### src/rtl/synth_pkg.sv
// Shared types and constants for the synthesizer audio path.
package synth_pkg;

   typedef enum logic [1:0] {
      IDLE,
      LOAD,
      SHIFT,
      GAP
   } dac_state_t;

   localparam logic [3:0]  DAC_CFG_BITS = 4'b0011;
   localparam int unsigned DAC_FRAME_W  = 16;
   localparam int unsigned CH_W         = 11;
   localparam int unsigned CODE_W       = 12;
   localparam int unsigned MIX_W        = 13;

   // Scales the raw channel sum to the 12-bit DAC code for the given channel count.
   function automatic logic [CODE_W-1:0] mix_scale(input logic [MIX_W-1:0] sum,
                                                   input int unsigned       nch);
      logic [CODE_W-1:0] code;
      case (nch)
         1:       code = {sum[CH_W-1:0], 1'b0};
         2:       code = sum[CODE_W-1:0];
         default: code = sum[CODE_W:1];
      endcase
      return code;
   endfunction

endpackage

### src/rtl/dac_spi_tx.sv
// SPI framer for an MCP4921-class DAC: one 16-bit word per start pulse, MSB first.
module dac_spi_tx
   import synth_pkg::*;
#(
   parameter int unsigned SCK_DIV = 2
) (
   input  logic                   clk,
   input  logic                   rst,
   input  logic                   start,
   input  logic [DAC_FRAME_W-1:0] word,
   output logic                   busy,
   output logic                   dac_cs_n,
   output logic                   dac_sck,
   output logic                   dac_sdi
);

   localparam int unsigned    HW        = (SCK_DIV > 1) ? $clog2(SCK_DIV) : 1;
   localparam logic [HW-1:0]  HALF_LAST = HW'(SCK_DIV - 1);

   dac_state_t             state_q, state_d;
   logic [DAC_FRAME_W-1:0] shreg_q, shreg_d;
   logic [HW-1:0]          half_q, half_d;
   logic [3:0]             bit_q, bit_d;
   logic                   cs_n_q, cs_n_d;
   logic                   sck_q, sck_d;
   logic                   busy_q, busy_d;
   logic                   half_end;

   always_ff @(posedge clk) begin
      if (rst) begin
         state_q <= IDLE;
         shreg_q <= '0;
         half_q  <= '0;
         bit_q   <= '0;
         cs_n_q  <= 1'b1;
         sck_q   <= 1'b0;
         busy_q  <= 1'b0;
      end else begin
         state_q <= state_d;
         shreg_q <= shreg_d;
         half_q  <= half_d;
         bit_q   <= bit_d;
         cs_n_q  <= cs_n_d;
         sck_q   <= sck_d;
         busy_q  <= busy_d;
      end
   end

   assign half_end = (half_q == HALF_LAST);

   always_comb begin
      state_d = state_q;
      shreg_d = shreg_q;
      half_d  = half_q;
      bit_d   = bit_q;
      cs_n_d  = cs_n_q;
      sck_d   = sck_q;
      busy_d  = busy_q;
      unique case (state_q)
         IDLE: begin
            if (start) begin
               shreg_d = word;
               cs_n_d  = 1'b0;
               sck_d   = 1'b0;
               busy_d  = 1'b1;
               half_d  = '0;
               bit_d   = '0;
               state_d = LOAD;
            end
         end
         LOAD: begin
            state_d = SHIFT;
         end
         SHIFT: begin
            half_d = half_q + 1'b1;
            if (half_end) begin
               half_d = '0;
               if (!sck_q) begin
                  sck_d = 1'b1;
               end else begin
                  // Data advances on the falling SCK edge so it is stable across the next rise.
                  sck_d = 1'b0;
                  if (bit_q == 4'd15) begin
                     cs_n_d  = 1'b1;
                     shreg_d = '0;
                     state_d = GAP;
                  end else begin
                     bit_d   = bit_q + 1'b1;
                     shreg_d = {shreg_q[DAC_FRAME_W-2:0], 1'b0};
                  end
               end
            end
         end
         GAP: begin
            half_d = half_q + 1'b1;
            if (half_end) begin
               half_d  = '0;
               busy_d  = 1'b0;
               state_d = IDLE;
            end
         end
         default: begin
            state_d = IDLE;
         end
      endcase
   end

   assign busy     = busy_q;
   assign dac_cs_n = cs_n_q;
   assign dac_sck  = sck_q;
   assign dac_sdi  = shreg_q[DAC_FRAME_W-1];

endmodule

### src/rtl/dac_mixer.sv
// Channel mixer and sample-rate timebase feeding the external SPI DAC.
module dac_mixer
   import synth_pkg::*;
#(
   parameter int unsigned NCH        = 2,
   parameter int unsigned SAMPLE_DIV = 250,
   parameter int unsigned SCK_DIV    = 2
) (
   input  logic                      clk,
   input  logic                      rst,
   input  logic [NCH-1:0][CH_W-1:0]  ch_in,
   output logic                      dac_cs_n,
   output logic                      dac_sck,
   output logic                      dac_sdi,
   output logic                      busy,
   output logic                      sample_tick,
   output logic                      overrun
);

   localparam int unsigned CW    = (SAMPLE_DIV > 1) ? $clog2(SAMPLE_DIV) : 1;
   localparam int unsigned SUM_W = CH_W + $clog2(NCH);

   logic [CW-1:0]          cnt_q, cnt_d;
   logic                   tick;
   logic                   spi_busy;
   logic                   start;
   logic [SUM_W-1:0]       sum;
   logic [CODE_W-1:0]      code;
   logic [DAC_FRAME_W-1:0] frame;

   always_ff @(posedge clk) begin
      if (rst) begin
         cnt_q <= '0;
      end else begin
         cnt_q <= cnt_d;
      end
   end

   always_comb begin
      tick  = (cnt_q == CW'(SAMPLE_DIV - 1));
      cnt_d = tick ? '0 : cnt_q + 1'b1;
   end

   always_comb begin
      sum = '0;
      for (int unsigned i = 0; i < NCH; i++) begin
         sum = sum + SUM_W'(ch_in[i]);
      end
   end

   assign code  = mix_scale(MIX_W'(sum), NCH);
   assign frame = {DAC_CFG_BITS, code};

   // A tick landing mid-frame is reported and dropped; ch_in is not captured for it.
   assign start       = tick & ~spi_busy;
   assign overrun     = tick & spi_busy;
   assign sample_tick = tick;
   assign busy        = spi_busy;

   dac_spi_tx #(
      .SCK_DIV (SCK_DIV)
   ) u_spi (
      .clk      (clk),
      .rst      (rst),
      .start    (start),
      .word     (frame),
      .busy     (spi_busy),
      .dac_cs_n (dac_cs_n),
      .dac_sck  (dac_sck),
      .dac_sdi  (dac_sdi)
   );

endmodule

### config.mk
export PLATFORM = asap7
export DESIGN_NAME = dac_mixer
export DESIGN_NICKNAME = d
export VERILOG_FILES = /design/src/rtl/synth_pkg.sv /design/src/rtl/dac_spi_tx.sv /design/src/rtl/dac_mixer.sv
export SDC_FILE = /design/constraint.sdc
export NUM_CORES = 1
export LEC_CHECK = 0
export ABC_AREA = 1
export BUFFER_PORTS_ARGS = -buffer_cell BUFx4_ASAP7_75t_R
export CAP_MARGIN = 10
export CORE_UTILIZATION = 33
export CORNER = WC
export CTS_CLUSTER_DIAMETER = 25
export DETAILED_ROUTE_END_ITERATION = 10
export SLEW_MARGIN = 20
export SYNTH_ARGS = -nofsm -noshare
export SYNTH_HDL_FRONTEND = slang
export SYNTH_SLANG_ARGS = --single-unit
### constraint.sdc
# times in ps, capacitances in fF
create_clock -name clk -period 604 [get_ports clk]
set_input_delay 0 -clock clk [delete_from_list [all_inputs] [get_ports clk]]
set_output_delay 0 -clock clk [all_outputs]
set_load 3 [all_outputs]
* After elaboration in Yosys (flattened, before gate mapping)
Cells that the tools add are included.
Storage, ports and cells: flip-flop bits (word level) 34, bits in latches 0, RAM bits 0, bits in read-only memories 0, memories kept 0
Cells by class: $add $sub $neg 4, multipliers 0, divide/modulo/power cells 0, order comparisons 0, eq/ne operators 11, shift-type cells 0, mux-type cells 29, bitwise operators 3, reductions and logical operators 13
Operator list (count):
- 16-bit two-way mux | 4
- 16-bit case mux with 2 select lines | 1
- 4-bit two-way mux | 4
- 5-bit AND reduction | 3
- 11-bit by 11-bit adder with 12-bit output | 1
- 2-bit two-way mux | 5
- 1-bit two-way mux | 9
- 8-bit by 1-bit adder with 8-bit output, second input constant | 1
- 8-bit equality test, second input constant | 1
- 2-bit by 1-bit inequality test with 1-bit output, second input constant | 4
- 1-bit case mux with 2 select lines | 4
- 2-bit case mux with 4 select lines | 1
- 4-bit case mux with 2 select lines | 1
- 3-bit AND reduction | 2
- 2-bit nonzero test | 3
- 4-bit by 1-bit adder with 4-bit output, second input constant | 1
- 2-bit equality test, second input constant | 2
- 4-bit equality test, second input constant | 1
- 2-bit inequality test, second input constant | 2
- 4-bit AND reduction | 1
- 2-bit OR reduction | 2
- 1-bit bitwise AND | 2
- 2-bit by 1-bit equality test with 1-bit output, second input constant | 1
- 2-bit logical NOT | 1
- 3 further kinds | 3

* Longest topological paths before layout
Gate-level depths: netlist of the first run.
depth in word-level cells 5, gate-level depth with buffers 10, depth with buffers taken out 10

* Cells and area by module
From an unflattened synthesis of the first run, not the netlist that was laid out.
Unflattened totals: cells, all modules 327, area, all modules 39.264 µm²
By module, submodules not included:
- dac_spi_tx | instances 1, cells an instance 198, area an instance 24.728 µm²
- dac_mixer | instances 1, cells an instance 129, area an instance 14.536 µm²

* Least setup slack after synthesis of the first run
No wires, ideal clock.
kind reg-to-reg, start point register cnt_q[3], end point register u_spi.shreg_q[10], library setup time 30.0 ps, arrival time 382.6 ps, setup slack 191.4 ps, cell stages (with the launch flop) 10, path through DFFHQNx1 -> NOR2x2 -> NAND3x1 -> NOR2x2 -> AND2x4 -> NAND2x2 -> AOI21x1 -> BUFx6f -> OAI21x1 -> AOI21x1
On the way: longest elaborated chain between the ends 4
Ends and longest elaborated chain:
- from (decl) | RTL line dac_mixer.sv:23 | logic [CW-1:0] cnt_q, cnt_d;
- from (signal assigned) | RTL line dac_mixer.sv:35 | cnt_q <= cnt_d;
- 8-bit equality test | RTL line dac_mixer.sv:40 | tick = (cnt_q == CW'(SAMPLE_DIV - 1));
- net sample_tick | RTL line dac_mixer.sv:16 | output logic sample_tick,
- 1-bit bitwise AND | RTL line dac_mixer.sv:55 | assign start = tick & ~spi_busy;
- 2-bit inequality test (no source line)
- 4-bit AND reduction (no source line)
- to (signal assigned) | RTL line dac_spi_tx.sv:40 | shreg_q <= shreg_d;
- to (decl) | RTL line dac_spi_tx.sv:21 | logic [DAC_FRAME_W-1:0] shreg_q, shreg_d;
The timed path passes the listed nets, and every way through them passes these cells. A chain may end at the register's enable or synchronous reset.

* Final worst setup path of the first run
start point register cnt_q[6], end point register u_spi.shreg_q[12]
On the way: longest elaborated chain between the ends 4
Ends and longest elaborated chain (RTL line):
- 8-bit equality test | dac_mixer.sv:40
- 1-bit bitwise AND | dac_mixer.sv:55
- 2-bit inequality test (no source line)
- 4-bit AND reduction (no source line)
Every way passes these cells.

==> summary.txt, run 1 <==
Post-Route Setup TNS = 0 ps
Slew headroom = 28.7%
critical path class = register to register
CTS tree = built
CTS Buffer Depth = 2
Crit path max-delay family = simple AND/OR/NAND/NOR gates
final net count = 365
M3 usage = 8.95%
Clock Power Share = 31.4%
M4 Usage GRT = 2.08%
root buf cell = BUFx2
GRT overflow = 0
first-pass GRT wire length = 972 µm
die area = 155 µm²
largest family of logic cells by synthesized area = compound AO/OA/AOI/OAI gates
PwrDens = 2770 nW/µm²
post-synthesis adder-cell area fraction = 0.566%
Routed WL = 550 µm
largest net degree at the start of global routing = 26
Int Power = 0.0825 mW
Core Region = 107 µm²
vias in the first global route = 2336
worst-skew pair later-pin latency = 79 ps
Post-Syn Nets = 330
#FFs+latches synth = 34
drt wl/cell = 1.32 µm
fraction of layout instances using a drive strength above 1 = 29.6%
Hold Vio Cnt, Final = 0
Max Fclk = 2.16 GHz
xor/xnor share of the synthesized area = 4.89%
leakage power = 510 nW
fill count = 552
Mean Syn Cell Area = 0.118 µm²
CP Capture Type = register
VDD IR max = 1280 µV
Compound-Gate Fraction of Synth Area = 30.3%
# diodes = 0
# rows = 38
Initial Utilization = 33.7%
Die Ht = 12.5 µm
DP Wirelength = 449 µm
Post-synth top flop = DFFHQNx1
Tightest Pin Transition = 228 ps
P&R area growth vs syn = 15.5%
Mapped Cells = 305
worst-path cell chain = NOR2x1 > NAND3x1 > NOR2x2 > AND2x4 > NAND2x2 > AOI21x1 > BUFx2 > NAND2x1 > AND3x1
Flop pwr share = 45.9%
M3 Routed Length = 252 µm
Unique masters post-synth = 30
final setup skew = 9.88 ps
CP required = 658 ps
unrepaired setup endpoints after global routing = false
Psw = 0.0323 mW
Slowest cell on crit path = DFFHQNx1
cts repair resizes = 0
TritonCTS buffer count = 5
CP peak stage delay = 106 ps
combinational share of power = 22.7%
simple-gate area share of the yosys netlist = 27.9%
WP data arrival = 517 ps
worst hold path type = input pin to register
CP startpoint kind = register
remaining antenna violation count = 0
max_cap viols = 0
async set-reset flop share out of synthesis = 0%
sequential share of the synthesized area = 27.5%
Die Wd = 12.5 µm
critical-path maximum fanout = 8
fin crit period = 463 ps
routed length on M4 = 43 µm
Final Worst Setup Slack = 141 ps
Vias = 2407
pre-CTS setup slack = 144 ps
GRT Util Overall = 4.84%
Post-Syn Area = 36.1 µm²
Detailed Route Iter0 Violations = 40
Buffers & Inverters on Critical Path = 1
H-tree depth = 2
Clock transition at path regs = 53 ps
M2 usage = 11.4%
final slew viol count = 0
Tcrit/Tclk final = 76.7%
num ports = 30
drt pass-1 iters = 2
Switching Fraction = 28.0%
Syn. warnings = 1
Vias/cell = 5.77
fin util = 39.0%
number of I/O port buffers = 29
CTS sink cnt = 34
routability cong. = 0.518
M2 wire length = 242 µm
status = finished, final reports clean
Most Crowded Layer GR = M2
Residual DRC = 0
Final Setup Violations = 0
final cells by class:
type / count / area, µm² / area share [%]
multi-input cells: 212 / 22.9 / 55.1
flip-flops and latches: 34 / 9.91 / 23.8
repair buffers: 36 / 3.47 / 8.33
inverters: 51 / 2.26 / 5.43
well taps: 76 / 2.22 / 5.32
clock buffers: 7 / 0.773 / 1.86
clock inverters: 1 / 0.0729 / 0.175
repair_timing:
item                                   CTS  global route
setup buffers                            0             0
endpoints found under the hold margin   12             1
hold buffers                             3             1
setup endpoints to repair                0             0
sequential cells by signal, indices dropped and copies added, names as in the netlist:
name and cells:
u_spi.shreg_q 16, cnt_q 8, u_spi.bit_q 4, u_spi.state_q 2
u_spi.busy 1, u_spi.dac_cs_n 1, u_spi.dac_sck 1, u_spi.half_end 1
kinds of logic after synthesis:
kind of cell	Yosys count
AO/OA/AOI/OAI	96
XOR/XNOR	11
adder cells (fa/ha/maj)	1
buffers and inverters	59
flip-flops	34
AND/OR/NAND/NOR	104
per-layer routing:
| metal | vias to the layer above | part of all wire (%) |
|---|---|---|
| M1 | 1047 | - |
| M2 | 1278 | 44 |
| M3 | 73 | 46 |
| M4 | 9 | 7.8 |
| M5 | 0 | 2.0 |
| M6 | 0 | 0 |
| M7 | - | 0 |
per-stage QoR:
stage	total power [mW]	hold slack [ps]	cells	area [µm²]
floorplan	0.0761	48.4	305	36.1
global placement	0.0812	54.0	405	40.5
detailed placement	0.0813	54.8	405	40.5
CTS	0.116	1.85	416	41.6
global route	0.120	0.0568	417	41.7
finish	0.115	4.99	417	41.7
worst paths after layout:
| check | startpoint | endpoint | slack, ps | cells after the start |
|---|---|---|---|---|
| worst max register to register | cnt_q[6] | u_spi.shreg_q[12] | 141 | 9 |
| worst min-delay path | ch_in[5] | u_spi.shreg_q[5] | 5 | 4 |
| worst max-delay path | cnt_q[6] | u_spi.shreg_q[12] | 141 | 9 |
| worst min register to register | u_spi.shreg_q[15] | u_spi.shreg_q[15] | 88 | 1 |
cells in the final DEF, fill, tap and decap left out, drive strengths merged, types with 11 or more instances in the layout:
| cell | Yosys | layout |
|---|---|---|
| AND2 | 19 | 19 |
| AND3 | 11 | 11 |
| AOI21 | 40 | 40 |
| BUF | 8 | 43 |
| DFFHQN | 34 | 34 |
| INV | 51 | 52 |
| NAND2 | 31 | 31 |
| NOR2 | 31 | 31 |
| OA21 | 18 | 18 |
| OAI21 | 25 | 25 |
worst register-to-register path, stage by stage (launching register included):
cell	delay [ps]
DFFHQNx1	106
NOR2x1	34
NAND3x1	33
NOR2x2	34
AND2x4	37
NAND2x2	26
AOI21x1	43
BUFx2	65
NAND2x1	25
AND3x1	37
Yosys cell counts, types with 2 or more instances:
master	n	area, µm²
AND2x2	18	1.57
AND3x1	11	0.962
AO21x1	7	0.612
AOI211x1	2	0.350
AOI21x1	40	4.67
BUFx2	4	0.292
BUFx6f	2	0.292
DFFHQNx1	34	9.91
INVx1	49	2.14
INVx2	2	0.117
NAND2x1	29	2.54
NAND2x2	2	0.292
NAND3x1	5	0.802
NOR2x1	29	2.54
NOR2x2	2	0.292
OA21x2	18	1.84
OAI21x1	25	2.92
OAI22x1	3	0.437
OR3x1	3	0.262
XNOR2x2	3	0.481
XOR2x2	8	1.28
power groups by stage:
| stage | Clock (mW) | Sequential [mW] | Combinational [mW] |
|---|---|---|---|
| after floorplan | 0 | 0.0552 | 0.0209 |
| after global placement | 0 | 0.0552 | 0.0259 |
| after detailed placement | 0 | 0.0552 | 0.0261 |
| after CTS | 0.0367 | 0.0529 | 0.0264 |
| after global routing | 0.0387 | 0.0530 | 0.0279 |
| final | 0.0363 | 0.0529 | 0.0262 |
Note: power is estimated with default switching activity, not from simulation.
==> run 2: changes to the inputs <==
==> constraint.sdc (replaced) <==
# times in ps, capacitances in fF
create_clock -name clk -period 426 [get_ports clk]
set_input_delay 0 -clock clk [delete_from_list [all_inputs] [get_ports clk]]
set_output_delay 0 -clock clk [all_outputs]
set_load 3 [all_outputs]
==> summary.txt, run 2 (same netlist as run 1, synthesis figures left out) <==
Die Wd = 12.5 µm
max reg flops = 16
status = finished, final reports clean
commonest non-fill, non-tap cells in the layout = INVx1 (49), AOI21x1 (40), DFFHQNx1 (34)
Slowest cell on crit path = DFFHQNx1
Slew headroom = 69.8%
Core Region = 107 µm²
fraction of layout instances using a drive strength above 1 = 32.4%
R2R depth = 10
Flop pwr share = 49.2%
TritonCTS buffer count = 5
GRT Util Overall = 5.00%
combinational share of power = 24.7%
CP required = 484 ps
Psw = 0.0474 mW
VDD IR max = 1430 µV
# diodes = 0
largest net degree at the start of global routing = 16
# rows = 38
CTS sink cnt = 34
num ports = 30
Die Ht = 12.5 µm
Routed WL = 572 µm
Hold Path Stages = 4
Vias/cell = 5.63
final slew viol count = 0
Tcrit/Tclk final = 95.9%
Switching Fraction = 31.2%
Residual DRC = 0
CP startpoint kind = register
DP Wirelength = 468 µm
Clock Power Share = 26.1%
worst hold path type = input pin to register
CP Capture Type = register
drt pass-1 iters = 3
max_cap viols = 0
worst-path cell chain = NOR2x2 > NAND3x1 > NOR2x2 > AND2x4 > NAND2x2 > AOI21x1 > BUFx6f > NAND2x1 > NOR2x1 > NOR2x1
worst reg2reg setup slack = 17 ps
number of I/O port buffers = 29
drt wl/cell = 1.33 µm
vias in the first global route = 2513
Int Power = 0.104 mW
fin crit period = 409 ps
critical path class = register to register
commonest non-fill, non-tap cell in the layout = INVx1
PwrDens = 3560 nW/µm²
Initial Utilization = 33.7%
Top reg by flops = u_spi.shreg_q
cts repair resizes = 0
Final Setup Violations = 0
leakage power = 537 nW
H-tree depth = 2
WP data arrival = 466 ps
Total Power = 0.152 mW
routability cong. = 0.518
Post-Route Setup TNS = 0 ps
final setup skew = 8.76 ps
Detailed Route Iter0 Violations = 34
remaining antenna violation count = 0
Clock transition at path regs = 57 ps
CTS tree = built
CP peak stage delay = 102 ps
final net count = 379
root buf cell = BUFx2
Hold Vio Cnt, Final = 0
GRT overflow = 0
Vias = 2428
critical-path maximum fanout = 8
unrepaired setup endpoints after global routing = false
P&R area growth vs syn = 18.2%
first-pass GRT wire length = 1030 µm
die area = 155 µm²
CTS Buffer Depth = 2
Largest regs = u_spi.shreg_q x16, cnt_q x8, u_spi.bit_q x4
fill count = 583
Max Fclk = 2.45 GHz
worst-skew pair later-pin latency = 80 ps
Tightest Pin Transition = 96.5 ps
-- run 2: per-stage QoR --
step	setup WS [ps]	utilization, %	hold WS [ps]	std cells	area, µm²
final	17.5	39.9	2.52	431	42.6
after global routing	0.988	39.9	4.04	431	42.6
after CTS	6.25	39.5	1.16	426	42.2
after detailed placement	11.4	38.7	54.4	414	41.3
after global placement	18.5	38.7	54.2	414	41.3
after floorplan	13.4	-	48.4	305	36.1
-- run 2: power by group through the flow --
stage	sequential (mW)	combinational [mW]	clock (mW)
3_5_place_dp	0.0781	0.0374	0
6_report	0.0748	0.0375	0.0397
4_1_cts	0.0748	0.0379	0.0405
3_3_place_gp	0.0781	0.0371	0
2_1_floorplan	0.0782	0.0295	0
5_1_grt	0.0749	0.0401	0.0426
-- run 2: final timing paths --
path                     start           endpoint
min reg2reg  u_spi.shreg_q[15]  u_spi.shreg_q[15]
min                  ch_in[16]   u_spi.shreg_q[5]
max reg2reg           cnt_q[3]   u_spi.shreg_q[4]
max                   cnt_q[3]   u_spi.shreg_q[4]
-- run 2: critical path, delay by kind of cell (launching register included) --
kind,cells,cell delay [ps]
simple gates,8,210
compound gates,1,30
flops,1,102
buf+inv,1,41
-- run 2: what timing repair did --
item	in CTS	in global routing
gates cloned	0	1
endpoints found under the hold margin	12	0
setup endpoints to repair	2	14
setup buffers	1	4
pin swaps	0	1
hold buffers	3	0
-- run 2: final cells by class --
cell class              count  area, µm²  share of cell area, %
clock buffers               5      0.365                  0.855
inverters                  51       2.26                   5.30
multi-input cells         212       22.9                   53.8
repair buffers             50       4.67                   10.9
clock inverters             3      0.248                  0.582
well taps                  76       2.22                   5.20
flip-flops and latches     34       9.91                   23.3
-- run 2: metal layers --
| metal | global-route usage, % | wire (µm) | share of wire (%) |
|---|---|---|---|
| M7 | 0 | 0 | 0 |
| M6 | 0 | 0 | 0 |
| M5 | 1.14 | 9 | 1.6 |
| M4 | 1.89 | 38 | 6.6 |
| M3 | 10.2 | 280 | 49 |
| M2 | 11.1 | 243 | 42 |
==> run 3: changes to the inputs <==
--- a/config.mk
+++ b/config.mk
@@ -5,13 +5,13 @@
 export SDC_FILE = /design/constraint.sdc
 export NUM_CORES = 1
 export LEC_CHECK = 0
-export ABC_AREA = 1
 export BUFFER_PORTS_ARGS = -buffer_cell BUFx4_ASAP7_75t_R
 export CAP_MARGIN = 10
 export CORE_UTILIZATION = 33
 export CORNER = WC
 export CTS_CLUSTER_DIAMETER = 25
 export DETAILED_ROUTE_END_ITERATION = 10
+export REMOVE_ABC_BUFFERS = 1
 export SLEW_MARGIN = 20
 export SYNTH_ARGS = -nofsm -noshare
 export SYNTH_HDL_FRONTEND = slang
==> summary.txt, run 3 <==
TritonCTS buffer count = 5
GRT overflow = 0
largest net degree at the start of global routing = 15
Int Power = 0.108 mW
# diodes = 0
final net count = 326
VDD IR max = 976 µV
Slowest cell on crit path = DFFHQNx1
Tightest Pin Transition = 151 ps
GRT Util Overall = 5.23%
Max Fclk = 2.38 GHz
Die Ht = 11.8 µm
P&R area growth vs syn = 23.1%
Vias = 2250
Unique masters post-synth = 37
dominant cells by area after synthesis = DFFHQNx1 (31%), XOR2x2 (5.6%), AND2x2 (5.2%)
PwrDens = 3720 nW/µm²
commonest non-fill, non-tap cell in the layout = BUFx2
Post-synth top flop = DFFHQNx1
Residual DRC = 0
Clock Power Share = 24.9%
r2r startpoint = cnt_q[6]
Buffers & Inverters on Critical Path = 1
leading area contributor after synthesis = DFFHQNx1
top post-synthesis cells by count = DFFHQNx1 (34), AND2x2 (19), AO21x1 (16), INVx1 (15)
Mean Syn Cell Area = 0.133 µm²
DP Cell Count = 359
Hold Vio Cnt, Final = 0
Routed WL = 562 µm
Clock transition at path regs = 46 ps
Final Worst Setup Slack = 5.83 ps
Flop pwr share = 51.6%
Mapped Cells = 238
status = finished, final reports clean
remaining antenna violation count = 0
Syn. warnings = 1
fraction of layout instances using a drive strength above 1 = 51.8%
number of I/O port buffers = 29
Initial Utilization = 33.4%
CTS tree = built
unrepaired setup endpoints after global routing = true
Vias/cell = 6.03
async set-reset flop share out of synthesis = 0%
Psw = 0.0368 mW
vias in the first global route = 2128
drt pass-1 iters = 2
DP Wirelength = 437 µm
Crit path max-delay family = simple AND/OR/NAND/NOR gates
Tcrit/Tclk final = 98.6%
Die Wd = 11.8 µm
Critical Path Start = cnt_q[6]
Largest regs = u_spi.shreg_q x16, cnt_q x8, u_spi.bit_q x4
Slew headroom = 52.9%
CP peak stage delay = 88 ps
combinational share of power = 23.5%
#FFs+latches synth = 34
# rows = 36
Final Setup Violations = 0
Post-Syn Area = 31.7 µm²
fin util = 41.1%
CTS Buffer Depth = 2
root buf cell = BUFx2
top-area cell type share of the netlist area = 31.3%
commonest non-fill, non-tap cells in the layout = BUFx2 (42), DFFHQNx1 (34), BUFx4 (29), AND2x2 (19), AO21x1 (17)
final setup skew = 6.48 ps
Post-Route Setup TNS = 0 ps
critical path class = register to register
H-tree depth = 2
worst-skew pair later-pin latency = 76 ps
fin crit period = 420 ps
WP data arrival = 493 ps
Post-Layout Cell Count = 373
final slew viol count = 0
worst-path cell chain = OR4x1 > NOR3x2 > BUFx6f > AO21x1 > AND3x4 > AOI21x1 > OR3x1 > OA211x2
Top reg by flops = u_spi.shreg_q
first-pass GRT wire length = 939 µm
CTS sink cnt = 34
fill count = 500
Detailed Route Iter0 Violations = 20
routability cong. = 0.508
Switching Fraction = 25.3%
worst hold path type = input pin to register
pre-CTS setup slack = -10.2 ps
hold_ws = 11.0 ps
CP Capture Type = register
Hold Startpoint = ch_in[8]
sequential share of the synthesized area = 31.3%
leakage power = 520 nW
max_cap viols = 0
most frequent cell after synthesis = DFFHQNx1
die area = 139 µm²
max reg flops = 16
CP startpoint kind = register
critical-path maximum fanout = 6
CP required = 499 ps
Core Region = 95.0 µm²
num ports = 30
drt wl/cell = 1.51 µm
-- run 3: path summary, 6_finish.rpt --
| check | to | cells past startpoint | slack, ps |
|---|---|---|---|
| setup / recovery | u_spi.shreg_q[10] | 8 | 6 |
| hold / removal | u_spi.shreg_q[8] | 4 | 11 |
| setup reg to reg | u_spi.shreg_q[10] | 8 | 6 |
| hold reg to reg | u_spi.shreg_q[12] | 1 | 84 |
-- run 3: final cells by class --
type,count,area [µm²],area share (%)
Inverter,15,0.656,1.68
Timing Repair Buffer,67,5.83,14.9
Multi-Input combinational cell,178,20.0,51.3
Tap cell,72,2.10,5.38
Sequential cell,34,9.91,25.4
Clock buffer,7,0.510,1.31
-- run 3: per-layer routing --
layer | wire, µm | GRT usage [%] | up-vias
M1 | - | - | 955
M7 | 0 | 0 | -
M5 | 14 | 1.39 | 0
M6 | 0 | 0 | 0
M3 | 254 | 9.78 | 95
M4 | 48 | 2.18 | 15
M2 | 244 | 12.3 | 1185
-- run 3: worst min-delay path: stages --
cell and delay [ps]:
BUFx4 29, XOR2x2 36, XNOR2x2 35, OAI22x1 13
-- run 3: repair_timing --
item                       in CTS  in global routing
setup buffers                   2                  1
gates cloned                    1                  0
pin swaps                       1                  1
hold endpoints to repair       13                  0
setup endpoints to repair       7                  8
hold buffers                    3                  0
gates resized for setup         0                  1
-- run 3: power by group through the flow --
stage | registers, mW | logic (mW) | clock network (mW)
after floorplan | 0.0785 | 0.0233 | 0
after global placement | 0.0781 | 0.0338 | 0
after detailed placement | 0.0781 | 0.0340 | 0
after CTS | 0.0749 | 0.0344 | 0.0369
after global routing | 0.0749 | 0.0358 | 0.0394
final | 0.0749 | 0.0341 | 0.0362
-- run 3: through the flow --
step           power (mW)  instance area (µm²)
5_1_grt             0.150                 39.0
2_1_floorplan       0.102                 30.5
3_5_place_dp        0.112                 38.0
3_3_place_gp        0.112                 38.0
6_report            0.145                 39.0
4_1_cts             0.146                 39.0
-- run 3: cells by family (layout without fill, tap and decap cells) --
| family | count (synthesis) | after routing | synth area share (%) |
|---|---|---|---|
| AND/OR/NAND/NOR | 81 | 81 | 24.1 |
| buffers and inverters | 27 | 89 | 5.84 |
| adder cells (fa/ha/maj) | 11 | 11 | 4.78 |
| flip-flops | 34 | 34 | 31.3 |
| AO/OA/AOI/OAI | 65 | 66 | 23.9 |
| XOR/XNOR | 20 | 20 | 10.1 |
